===== src/rtl/axi_stream_rr_arbiter_if.sv =====
// Stream bundle seen by the round-robin arbiter: NUM_SRC upstream channels and one downstream.
// The master modport is the environment side and the slave modport is the arbiter side.
interface axi_stream_rr_arbiter_if #(
    parameter int unsigned NUM_SRC    = 4,
    parameter int unsigned DATA_WIDTH = 32
);
    logic [NUM_SRC-1:0]            s_tvalid;
    logic [NUM_SRC-1:0]            s_tready;
    logic [NUM_SRC*DATA_WIDTH-1:0] s_tdata;
    logic [NUM_SRC-1:0]            s_tlast;
    logic                          m_tvalid;
    logic                          m_tready;
    logic [DATA_WIDTH-1:0]         m_tdata;
    logic                          m_tlast;

    modport master (
        output s_tvalid, s_tdata, s_tlast, m_tready,
        input  s_tready, m_tvalid, m_tdata, m_tlast
    );

    modport slave (
        input  s_tvalid, s_tdata, s_tlast, m_tready,
        output s_tready, m_tvalid, m_tdata, m_tlast
    );
endinterface


===== src/rtl/axi_stream_rr_arbiter.sv =====
// Packet-granular round-robin arbiter sharing one AXI-Stream consumer among NUM_SRC sources.
// Only grant/state is registered; the data path is a pure combinational mux.
module axi_stream_rr_arbiter #(
    parameter int unsigned NUM_SRC    = 4,
    parameter int unsigned DATA_WIDTH = 32,
    parameter int unsigned CNT_WIDTH  = 16,
    localparam int unsigned ID_WIDTH  = $clog2(NUM_SRC)
) (
    input  logic                    aclk,
    input  logic                    areset_n,
    axi_stream_rr_arbiter_if.slave  bus,
    output logic [ID_WIDTH-1:0]     grant_id,
    output logic                    busy,
    output logic [CNT_WIDTH-1:0]    pkt_count
);

    typedef enum logic [0:0] {StIdle, StLocked} state_e;

    state_e                r_state;
    logic [ID_WIDTH-1:0]   r_last_grant;
    logic [ID_WIDTH-1:0]   r_grant;
    logic [CNT_WIDTH-1:0]  r_pkt_count;

    logic                  w_any;
    logic [ID_WIDTH-1:0]   w_pick;
    logic [ID_WIDTH-1:0]   w_idx;
    logic                  w_xfer;
    logic                  w_last;

    // Scan last_grant+1 .. last_grant+NUM_SRC so the previous winner is considered last.
    always_comb begin
        w_any  = 1'b0;
        w_pick = r_last_grant;
        w_idx  = '0;
        for (int unsigned k = 1; k <= NUM_SRC; k++) begin
            w_idx = ID_WIDTH'((32'(r_last_grant) + k) % NUM_SRC);
            if (!w_any && bus.s_tvalid[w_idx]) begin
                w_any  = 1'b1;
                w_pick = w_idx;
            end
        end
    end

    always_comb begin
        bus.m_tvalid = 1'b0;
        bus.m_tdata  = '0;
        bus.m_tlast  = 1'b0;
        bus.s_tready = '0;
        if (r_state == StLocked) begin
            bus.m_tvalid          = bus.s_tvalid[r_grant];
            bus.m_tdata           = bus.s_tdata[r_grant*DATA_WIDTH +: DATA_WIDTH];
            bus.m_tlast           = bus.s_tlast[r_grant];
            bus.s_tready[r_grant] = bus.m_tready;
        end
    end

    assign w_xfer = (r_state == StLocked) && bus.s_tvalid[r_grant] && bus.m_tready;
    assign w_last = bus.s_tlast[r_grant];

    always_ff @(posedge aclk or negedge areset_n) begin
        if (!areset_n) begin
            r_state      <= StIdle;
            r_last_grant <= ID_WIDTH'(NUM_SRC - 1);
            r_grant      <= '0;
            r_pkt_count  <= '0;
        end else begin
            case (r_state)
                StIdle: begin
                    if (w_any) begin
                        r_grant <= w_pick;
                        r_state <= StLocked;
                    end
                end
                StLocked: begin
                    // Lock is released only by the TLAST beat; a valid gap keeps the grant.
                    if (w_xfer && w_last) begin
                        r_last_grant <= r_grant;
                        r_pkt_count  <= r_pkt_count + 1'b1;
                        r_state      <= StIdle;
                    end
                end
                default: r_state <= StIdle;
            endcase
        end
    end

    assign grant_id  = r_grant;
    assign busy      = (r_state == StLocked);
    assign pkt_count = r_pkt_count;

endmodule


===== src/flat_wrapper.sv =====
// flat-port wrapper written by rule: the top's interface ports become plain ports
module axi_stream_rr_arbiter_flat 
#(
    parameter int unsigned NUM_SRC    = 4,
    parameter int unsigned DATA_WIDTH = 32,
    parameter int unsigned CNT_WIDTH  = 16,
    localparam int unsigned ID_WIDTH  = $clog2(NUM_SRC)
)
  (aclk, areset_n, grant_id, busy, pkt_count, bus_s_tvalid, bus_s_tdata, bus_s_tlast, bus_m_tready, bus_s_tready, bus_m_tvalid, bus_m_tdata, bus_m_tlast);
  axi_stream_rr_arbiter_if #(.NUM_SRC(NUM_SRC), .DATA_WIDTH(DATA_WIDTH)) bus_i ();
  input  logic aclk;
  input  logic areset_n;
  output logic [ID_WIDTH-1:0] grant_id;
  output logic busy;
  output logic [CNT_WIDTH-1:0] pkt_count;
  input wire logic [$bits(bus_i.s_tvalid)-1:0] bus_s_tvalid;
  input wire logic [$bits(bus_i.s_tdata)-1:0] bus_s_tdata;
  input wire logic [$bits(bus_i.s_tlast)-1:0] bus_s_tlast;
  input wire logic [$bits(bus_i.m_tready)-1:0] bus_m_tready;
  output wire logic [$bits(bus_i.s_tready)-1:0] bus_s_tready;
  output wire logic [$bits(bus_i.m_tvalid)-1:0] bus_m_tvalid;
  output wire logic [$bits(bus_i.m_tdata)-1:0] bus_m_tdata;
  output wire logic [$bits(bus_i.m_tlast)-1:0] bus_m_tlast;
  assign bus_i.s_tvalid = bus_s_tvalid;
  assign bus_i.s_tdata = bus_s_tdata;
  assign bus_i.s_tlast = bus_s_tlast;
  assign bus_i.m_tready = bus_m_tready;
  assign bus_s_tready = bus_i.s_tready;
  assign bus_m_tvalid = bus_i.m_tvalid;
  assign bus_m_tdata = bus_i.m_tdata;
  assign bus_m_tlast = bus_i.m_tlast;
  axi_stream_rr_arbiter #(.NUM_SRC(NUM_SRC), .DATA_WIDTH(DATA_WIDTH), .CNT_WIDTH(CNT_WIDTH)) u_core (.aclk(aclk), .areset_n(areset_n), .bus(bus_i), .grant_id(grant_id), .busy(busy), .pkt_count(pkt_count));
endmodule

===== config.mk =====
export PLATFORM = asap7
export DESIGN_NAME = axi_stream_rr_arbiter_flat
export DESIGN_NICKNAME = d
export VERILOG_FILES = /design/src/rtl/axi_stream_rr_arbiter_if.sv /design/src/rtl/axi_stream_rr_arbiter.sv /design/src/flat_wrapper.sv
export SDC_FILE = /design/constraint.sdc
export NUM_CORES = 1
export LEC_CHECK = 0
export BUFFER_PORTS_ARGS = -buffer_cell BUFx4_ASAP7_75t_R
export CAP_MARGIN = 10
export CORE_MARGIN = 1.5
export CORE_UTILIZATION = 41
export CORNER = BC
export DETAILED_ROUTE_END_ITERATION = 12
export PLACE_DENSITY_LB_ADDON = 0.12
export SLEW_MARGIN = 0
export SYNTH_ARGS = -nofsm -noshare
export SYNTH_HDL_FRONTEND = slang
export SYNTH_SLANG_ARGS = --single-unit

===== constraint.sdc =====
# times in ps, capacitances in fF
create_clock -name aclk -period 220 [get_ports aclk]
set_clock_uncertainty 15 [all_clocks]
set_input_delay 22 -clock aclk [delete_from_list [all_inputs] [get_ports aclk]]
set_output_delay 22 -clock aclk [all_outputs]
set_load 1 [all_outputs]

==> metrics.yaml, run 1 <==
status: "complete, but fails checks"
violations: "setup timing"
synth.top_cells.by_area: "DFFASRHQNx1 (21%), AO21x1 (15%), AND2x2 (15%), OA211x2 (11%), OR2x2 (7.2%)"
die_area_um2: 162
cp-start-kind: "flop"
cp.arrival_ps: 256
power_mw: 2.09
fp.dieH_um: 12.7
initialDrtViolationCount: 86
p_per_area_nw_per_um2: 33000
r2r_end: "u_core.pkt_count[9]"
hpwl_mm: 1.10
yosysMostFrequentCell: "AO21x1"
synth_cells: 357
grtUsageTotal_pct: 9.98
hold_viol_final: 0
wl_m4_um: 174
die_w_um: 12.7
clkTransAtPathRegs_ps: 26
fin_nets: 721
vias_per_cell: 6.52
ant_nets: 0
finalNonFillerCells: 651
grt_setup_unrepaired: "true"
whs_ps: 5.21
crit_path_end_kind: "flop"
synthToLayoutAreaGrowth_pct: 63.3
ir_drop_v: 0.0101
grt_max_degree: 35
start_util_pct: 42.5
num_vias: 4247
htreeDepth: 1
grt_pass1_vias: 4028
dr_wl_m3_um: 594
routedWlPerCell_um: 2.12
finalCritPeriodShare_pct: 113
yosys.area.top_type: "DFFASRHQNx1"
cp_max_fo: 9
row_count: 35
setup_ws_ps: -29.3
grt_pass1_wl_mm: 2.12
ios: 196
max-clock-path-buffers: 2
portBuffers: 195
cts-buffers-inserted: 3
slew_headroom_pct: 69.3
drive_gt1_share_pct: 66.3
antenna_cells: 0
min_period_ps: 249
maxSlewViolCount: 0
drc_errors: 0
drt_pass1_iterations: 3
ff2ff_path_depth: 8
r2r_slack_ps: -29
synth-seq-area-share_pct: 20.5
netlist_area_um2: 38.8
worstSetupPathType: "flop to flop"
dp_cells: 634
cts_tree: "built"
cts-root-buf: "BUFx2"
drv_cap: 0
tightest_slew_ps: 98.3
synth_common_cells: "AO21x1 (67), AND2x2 (65), OA211x2 (37)"
yosysWarnings: 1
wirelength_mm: 1.38
synthDominantCellAreaShare_pct: 20.5
grt_remaining_overflow: 0
synth_flop_cell: "DFFASRHQNx1"
setup_viol: 54
gp_routability_congestion: 0.550
p_leak_nw: 42.8
wl_m2_um: 484
fmax_ghz: 4.01
r2r_start: "u_core.grant_id[0]"
synth_cell_types: 25
clock_latency_ps: 35
hold_class: "input pin to async pin"
avgSynthCellArea_um2: 0.109
clock-sinks: 21
cp.required_ps: 227
synth_async_sr_flop_share_pct: 100
core_um2: 91.3
ys_ff_latch: 21
kinds of logic after synthesis:
group / after synthesis / synth area share (%)
simple gates: 147 / 34.0
compound gates: 112 / 28.4
buf+inv: 60 / 9.96
flops: 21 / 20.5
xor+xnor: 16 / 6.91
other cells: 1 / 0.113
metrics by stage:
step	worst slack [ps]	TNS (ps)	cell area (um^2)	util [%]
floorplan	-7.73	-47.8	39.7	-
global placement	-6.49	-59.0	61.4	67.2
detailed placement	-10.0	-73.6	61.4	67.2
CTS	-27.1	-1162	62.8	68.8
global route	-33.9	-1500	63.4	69.4
finish	-29.3	-1195	63.4	69.4
state kept, by name, indices dropped and copies added (netlist names):
signal and count:
u_core.pkt_count 16, u_core.grant_id 2, u_core.r_last_grant 2, u_core.busy 1
cells in the final DEF (no fill, tap or decap):
master | synthesis | routed
BUFx4 | 0 | 196
AO21x1 | 67 | 67
AND2x2 | 65 | 64
OA211x2 | 37 | 37
OR2x2 | 32 | 32
INVx1 | 29 | 28
DFFASRHQNx1 | 21 | 21
TIEHIx1 | 1 | 21
BUFx3 | 1 | 19
OR3x1 | 19 | 18
OR4x1 | 13 | 13
BUFx6f | 2 | 11
XNOR2x1 | 8 | 8
XNOR2x2 | 8 | 8
BUFx2 | 26 | 7
NAND2x1 | 6 | 6
OA21x2 | 5 | 5
OR5x1 | 5 | 5
AND3x1 | 4 | 4
INVx2 | 1 | 2
AND2x4 | 0 | 1
NOR2x2 | 0 | 1
OAI21x1 | 1 | 1
OR3x2 | 0 | 1
AO32x1 | 1 | 1
NOR2x1 | 2 | 1
AND4x1 | 1 | 1
AOI21x1 | 1 | 1
BUFx12f | 1 | 1
worst max path at each step:
| stage | to | slack (ps) | start | depth (start not counted) |
|---|---|---|---|---|
| 2_1_floorplan | u_core.pkt_count[9] | -8 | u_core.grant_id[0] | 7 |
| 3_3_place_gp | u_core.pkt_count[9] | -6 | u_core.grant_id[0] | 7 |
| 3_5_place_dp | u_core.pkt_count[9] | -10 | u_core.grant_id[0] | 7 |
| 4_1_cts | u_core.pkt_count[9] | -27 | u_core.grant_id[0] | 8 |
| 5_1_grt | u_core.pkt_count[9] | -34 | u_core.grant_id[0] | 8 |
| 6_report | u_core.pkt_count[9] | -29 | u_core.grant_id[0] | 8 |
routing by layer:
metal	vias up	part of all wire (%)	track usage (%)
M7	-	0	0
M6	0	0	0
M5	0	9.2	5.12
M4	131	13	3.94
M3	358	43	18.5
M2	2119	35	21.5
M1	1639	-	-
final cells by class:
class                      count  area, um^2
fill                         544        28.0
multi-input combinational    275        27.1
timing repair buffer         230        23.8
sequential                    21        7.96
tap                           70        2.04
inverter                      30        1.34
tie                           21       0.919
clock buffer                   4       0.292
critical path, cell delays in order (launching register included):
cell         delay, ps
DFFASRHQNx1         45
BUFx6f              18
BUFx6f              16
NAND2x1              7
OA211x2             26
OR4x1               34
BUFx6f              19
OR5x1               34
XNOR2x2             22
where the power goes:
part	leakage [nW]	internal, mW	total (mW)	switching (mW)
logic	40.4	1.16	1.84	0.680
clock network	0.174	0.0244	0.0665	0.0422
registers	2.27	0.156	0.185	0.0297
total	42.8	1.34	2.09	0.752
what timing repair did:
action / CTS / global route
setup endpoints to repair: 41 / 57
resized for setup: 9 / 5
endpoints found under the hold margin: 21 / 0
pin swaps: 1 / 1
hold buffers: 2 / 0
setup buffers: 4 / 4
cloned: 3 / 0
(Power assumes the default switching activity.)
==> run 2: changes to the inputs <==
--- a/config.mk
+++ b/config.mk
@@ -8,11 +8,13 @@
 export BUFFER_PORTS_ARGS = -buffer_cell BUFx4_ASAP7_75t_R
 export CAP_MARGIN = 10
 export CORE_MARGIN = 1.5
-export CORE_UTILIZATION = 41
+export CORE_UTILIZATION = 45
 export CORNER = BC
+export CTS_CLUSTER_DIAMETER = 50
 export DETAILED_ROUTE_END_ITERATION = 12
 export PLACE_DENSITY_LB_ADDON = 0.12
 export SLEW_MARGIN = 0
 export SYNTH_ARGS = -nofsm -noshare
 export SYNTH_HDL_FRONTEND = slang
 export SYNTH_SLANG_ARGS = --single-unit
+export TNS_END_PERCENT = 5
==> constraint.sdc (replaced) <==
# times in ps, capacitances in fF
create_clock -name aclk -period 255 [get_ports aclk]
set_clock_uncertainty 15 [all_clocks]
set_input_delay 25.5 -clock aclk [delete_from_list [all_inputs] [get_ports aclk]]
set_output_delay 25.5 -clock aclk [all_outputs]
set_load 1 [all_outputs]
==> metrics.yaml, run 2 (same netlist as run 1, synthesis figures left out) <==
fmax_ghz: 3.84
drv_cap: 0  # unchanged
whs_ps: 7.69  # +2.48 ps
path_cells: "BUFx6f > BUFx12f > AND2x2 > AO21x1 > OR2x2 > OA211x2 > BUFx4"
start_util_pct: 47.2  # +4.7 points
routedWlPerCell_um: 2.21  # +4.0%
cp.required_ps: 215  # -12 ps
ir_drop_v: 0.0110  # +9.0%
initialDrtViolationCount: 169  # +97%
htreeDepth: 1  # unchanged
final_common_cell: "BUFx4"
clock-sinks: 21  # unchanged
fp.dieH_um: 12.3  # -3.5%
worstSetupPathType: "flop to output port"
status: "complete, but fails checks"
fin_util_pct: 77.0  # +7.7 points
ant_nets: 0  # unchanged
grt_setup_unrepaired: "true"
ff2ff_path_depth: 7  # -1
die_area_um2: 151  # -6.8%
ios: 196  # unchanged
grt_pass1_wl_mm: 2.02  # -4.8%
tightest_slew_ps: 71.5  # -26.9 ps
violations: "setup timing"
drt_pass1_iterations: 2  # -1
path_buf_inv: 3  # unchanged
dr_wl_m3_um: 584  # -1.7%
power_mw: 1.80  # -14%
r2r_end: "u_core.pkt_count[5]"
drc_errors: 0  # unchanged
crit_path_end_kind: "output port"
max-clock-path-buffers: 2  # unchanged
die_w_um: 12.3  # -3.5%
grtUsageTotal_pct: 10.3  # +0.36 points
cp_max_fo: 14  # +5
setup_ws_ps: -5.09  # +24.2 ps
synthToLayoutAreaGrowth_pct: 63.4  # about the same
gp_routability_congestion: 0.552  # +0.29%
antenna_cells: 0  # unchanged
wirelength_mm: 1.39  # +0.94%
finalCritPeriodShare_pct: 102
r2r_start: "u_core.grant_id[0]"
p_per_area_nw_per_um2: 28400  # -14%
portBuffers: 195  # unchanged
setup_viol: 26  # -52%
row_count: 33  # -5.7%
cp-start-kind: "flop"
slowest_delay_ps: 49  # +3 ps
fin_nets: 706  # -2.1%
cts-root-buf: "BUFx2"
hold_viol_final: 0  # unchanged
vias_per_cell: 6.77  # +3.8%
largest_reg_flops: 16  # unchanged
slew_headroom_pct: 77.7  # +8.4 points
grt_max_degree: 53  # +51%
cts-buffers-inserted: 3  # unchanged
crit_slowest_cell: "DFFASRHQNx1"
clock_latency_ps: 35  # about the same
r2r_slack_ps: 11  # +41 ps
min_period_ps: 260
wl_m2_um: 457  # -5.6%
drive_gt1_share_pct: 65.2  # -1.1 points
p_leak_nw: 43.4  # +1.3%
cp.arrival_ps: 220  # -36 ps
wl_m4_um: 209  # +20%
hold_class: "input pin to async pin"
clkTransAtPathRegs_ps: 26  # about the same
grt_remaining_overflow: 0  # unchanged
core_um2: 82.3  # -9.9%
dp_slack_ps: 18.5  # +28.5 ps
grt_pass1_vias: 3955  # -1.8%
cp_top_family: "buffers and inverters"
num_vias: 4278  # +0.73%
layout_common_cells: "BUFx4 (194), AO21x1 (67), AND2x2 (43)"
cp.depth: 7  # -1
maxSlewViolCount: 0  # unchanged
cts_tree: "built"
hpwl_mm: 1.11  # +0.64%
[run 2: changes by cell type in the layout (fill, tap and decap cells not counted), sizes merged]
cell	delta
BUF	-15
[run 2: per-stage QoR]
stage	instance area, um^2	instances	TNS, ps
2_1_floorplan	39.7	377	0
3_3_place_gp	60.3	621	0
3_5_place_dp	60.3	621	0
4_1_cts	61.2	627	-9.93
5_1_grt	63.4	632	-205
6_report	63.4	632	-39.9
[run 2: metal layers]
layer | part of all wire [%] | track usage [%]
M7 | 0 | 0
M6 | 0 | 0
M5 | 10 | 6.10
M4 | 15 | 4.87
M3 | 42 | 18.6
M2 | 33 | 21.5
[run 2: power by group]
part / internal [mW] / switching, mW / total [mW]
sequential: 0.134 / 0.0320 / 0.166
clock: 0.0210 / 0.0375 / 0.0585
combinational: 0.989 / 0.586 / 1.57
[run 2: area by class of cell]
| type | count | area (um^2) |
|---|---|---|
| Clock buffer | 4 | 0.292 |
| Fill cell | 459 | 18.9 |
| Inverter | 30 | 1.36 |
| Multi-Input combinational cell | 275 | 28.3 |
| Sequential cell | 21 | 7.96 |
| Tap cell | 66 | 1.92 |
| Tie cell | 21 | 0.919 |
| Timing Repair Buffer | 215 | 22.7 |
[run 2: timing repair]
item | 4_1_cts | 5_1_grt
hold endpoints to repair | 21 | 0
pin swaps | 2 | 21
setup endpoints to repair | 31 | 32
cloned | 0 | 4
resized for setup | 7 | 35
setup buffers | 0 | 1
hold buffers | 2 | 0
[run 2: worst register-to-register path, stage delays in order, from the launching register on]
cell         delay [ps]
DFFASRHQNx1          48
BUFx3                25
NAND2x1               8
OA211x2              26
OR4x1                39
BUFx3                25
OR3x1                24
XNOR2x2              21
[run 2: worst max-delay path by stage]
stage                  startpoint                   to  slack, ps
2_1_floorplan  u_core.grant_id[0]  u_core.pkt_count[9]         27
3_3_place_gp   u_core.grant_id[0]  u_core.pkt_count[5]         21
3_5_place_dp   u_core.grant_id[0]  u_core.pkt_count[5]         19
4_1_cts        u_core.grant_id[0]      bus_m_tdata[26]         -1
5_1_grt        u_core.grant_id[0]      bus_m_tdata[10]         -9
6_report       u_core.grant_id[0]      bus_m_tdata[10]         -5
==> run 3: changes to the inputs <==
--- a/config.mk
+++ b/config.mk
@@ -7,6 +7,7 @@
 export LEC_CHECK = 0
 export BUFFER_PORTS_ARGS = -buffer_cell BUFx4_ASAP7_75t_R
 export CAP_MARGIN = 10
+export CORE_ASPECT_RATIO = 0.6
 export CORE_MARGIN = 1.5
 export CORE_UTILIZATION = 45
 export CORNER = BC
==> metrics.yaml, run 3 (same netlist as run 1, synthesis figures left out) <==
status: "complete, but fails checks"
violations: "setup timing"
slew_headroom_pct: 68.0  # -9.6 points
htreeDepth: 1  # unchanged
wl_m2_um: 469  # +2.6%
cp.arrival_ps: 278  # +58 ps
clkTransAtPathRegs_ps: 18  # -8 ps
crit_path_end_kind: "flop"
grt_max_degree: 35  # -34%
min_period_ps: 264  # +3.90 ps
num_vias: 4355  # +1.8%
clock-sinks: 21  # unchanged
cts-buffers-inserted: 3  # unchanged
hold_viol_final: 0  # unchanged
top_layer_used: "M5"
cp-start-kind: "flop"
setup_ws_ps: -8.99  # -3.90 ps
gp_routability_congestion: 0.583  # +5.6%
start_util_pct: 46.3  # -0.85 points
drt_pass1_iterations: 4  # +2
finalCritPeriodShare_pct: 104  # +1.5 points
power_mw: 1.93  # +7.3%
clock_latency_ps: 40  # +4 ps
n_fill_cell: 476  # +3.7%
grt_pass1_vias: 4109  # +3.9%
fmax_ghz: 3.79  # -1.5%
antenna_cells: 0  # unchanged
routedWlPerCell_um: 2.25  # +1.9%
cp_max_fo: 8  # -6
p_leak_nw: 43.8  # +0.92%
setup_viol: 34  # +31%
grt_pass1_wl_mm: 2.14  # +6.0%
fp.dieH_um: 10.2  # -17%
ff2ff_path_depth: 10  # +3
drv_cap: 0  # unchanged
portBuffers: 195  # unchanged
cp.required_ps: 269  # +54 ps
worstSetupPathType: "flop to flop"
cts-root-buf: "BUFx4"
grt_remaining_overflow: 0  # unchanged
synthToLayoutAreaGrowth_pct: 65.4
max-clock-path-buffers: 2  # unchanged
die_area_um2: 153  # +1.2%
fin_nets: 724  # +2.5%
hpwl_mm: 1.12  # +0.65%
dp_slack_ps: 14.4  # -4.11 ps
core_um2: 83.8  # +1.8%
drive_gt1_share_pct: 66.4  # +1.2 points
maxSlewViolCount: 0  # unchanged
row_count: 26  # -21%
tightest_slew_ps: 102  # +30.8 ps
largest_reg_flops: 16  # unchanged
layout_common_cells: "BUFx4 (190), AO21x1 (67), AND2x2 (63)"
final_common_cell: "BUFx4"
ir_drop_v: 0.00972  # -11%
ios: 196  # unchanged
wirelength_mm: 1.43  # +2.5%
cts_tree: "built"
grtUsageTotal_pct: 11.1  # +0.78 points
dr_wl_m3_um: 584  # unchanged
grt_setup_unrepaired: "true"
wl_m4_um: 228  # +9.1%
drc_errors: 0  # unchanged
hold_class: "input pin to async pin"
die_w_um: 15.0  # +22%
ant_nets: 0  # unchanged
p_per_area_nw_per_um2: 30100  # +6.0%
initialDrtViolationCount: 101  # -40%
whs_ps: 4.27  # -3.42 ps
vias_per_cell: 6.85  # +1.2%
## run 3: cell types whose count changed in the layout (fill, tap and decap cells not counted), moves of 2 or more
cell    previous run  this run
BUFx6f             5        15
BUFx4f             2         4
AND2x4            22         2
BUFx3              8        18
AND2x2            43        63
BUFx4            194       190
## run 3: through the flow
step                utilization (%)  TNS, ps  std cells  instance area, um^2
global route                   76.6     -417        636                 64.2
global placement               71.9        0        610                 60.3
CTS                            76.0     -128        636                 63.7
floorplan                         -        0        377                 39.7
detailed placement             71.9        0        610                 60.3
finish                         76.6     -138        636                 64.2
## run 3: timing repair
item | 4_1_cts | 5_1_grt
gates cloned | 5 | 0
hold buffers | 2 | 0
endpoints found under the hold margin | 21 | 0
setup buffers | 15 | 0
resized for setup | 31 | 8
pin swaps | 2 | 14
endpoints found under the setup margin | 32 | 52
## run 3: final timing paths
kind                                      startpoint                     end  slack, ps
min in group aclk                    bus_s_tvalid[0]      u_core.grant_id[1]         15
worst min-delay path                        areset_n    u_core.pkt_count[10]          4
worst max-delay path              u_core.grant_id[0]     u_core.pkt_count[1]         -9
worst min register to register  u_core.pkt_count[15]    u_core.pkt_count[15]         27
max in group asynchronous                   areset_n  u_core.r_last_grant[1]        179
worst max register to register    u_core.grant_id[0]     u_core.pkt_count[1]         -9
## run 3: per-layer routing
layer | vias to the layer above | track usage, %
M1 | 1649 | -
M2 | 2165 | 22.9
M3 | 428 | 19.4
M4 | 113 | 5.72
M5 | 0 | 6.87
M6 | 0 | 0
M7 | - | 0
## run 3: power by group
part	switching (mW)	total, mW	internal, mW
sequential	0.0284	0.163	0.135
combinational	0.624	1.70	1.07
clock	0.0388	0.0722	0.0334
## run 3: cell type report
cell class	instances	area, um^2	area share (%)
Clock buffer	4	0.379	0.591
Inverter	30	1.37	2.14
Multi-Input combinational cell	275	27.2	42.3
Sequential cell	21	7.96	12.4
Tap cell	52	1.52	2.36
Tie cell	21	0.919	1.43
Timing Repair Buffer	233	24.9	38.7
## run 3: worst max-delay path, cell delays in order, from the launching register on
cell         delay [ps]
DFFASRHQNx1          47
BUFx3                19
BUFx6f               15
BUFx12f              14
NAND2x2               5
OA211x2              28
OR4x1                33
BUFx6f               18
BUFx6f               14
OR3x1                20
XNOR2x2              21
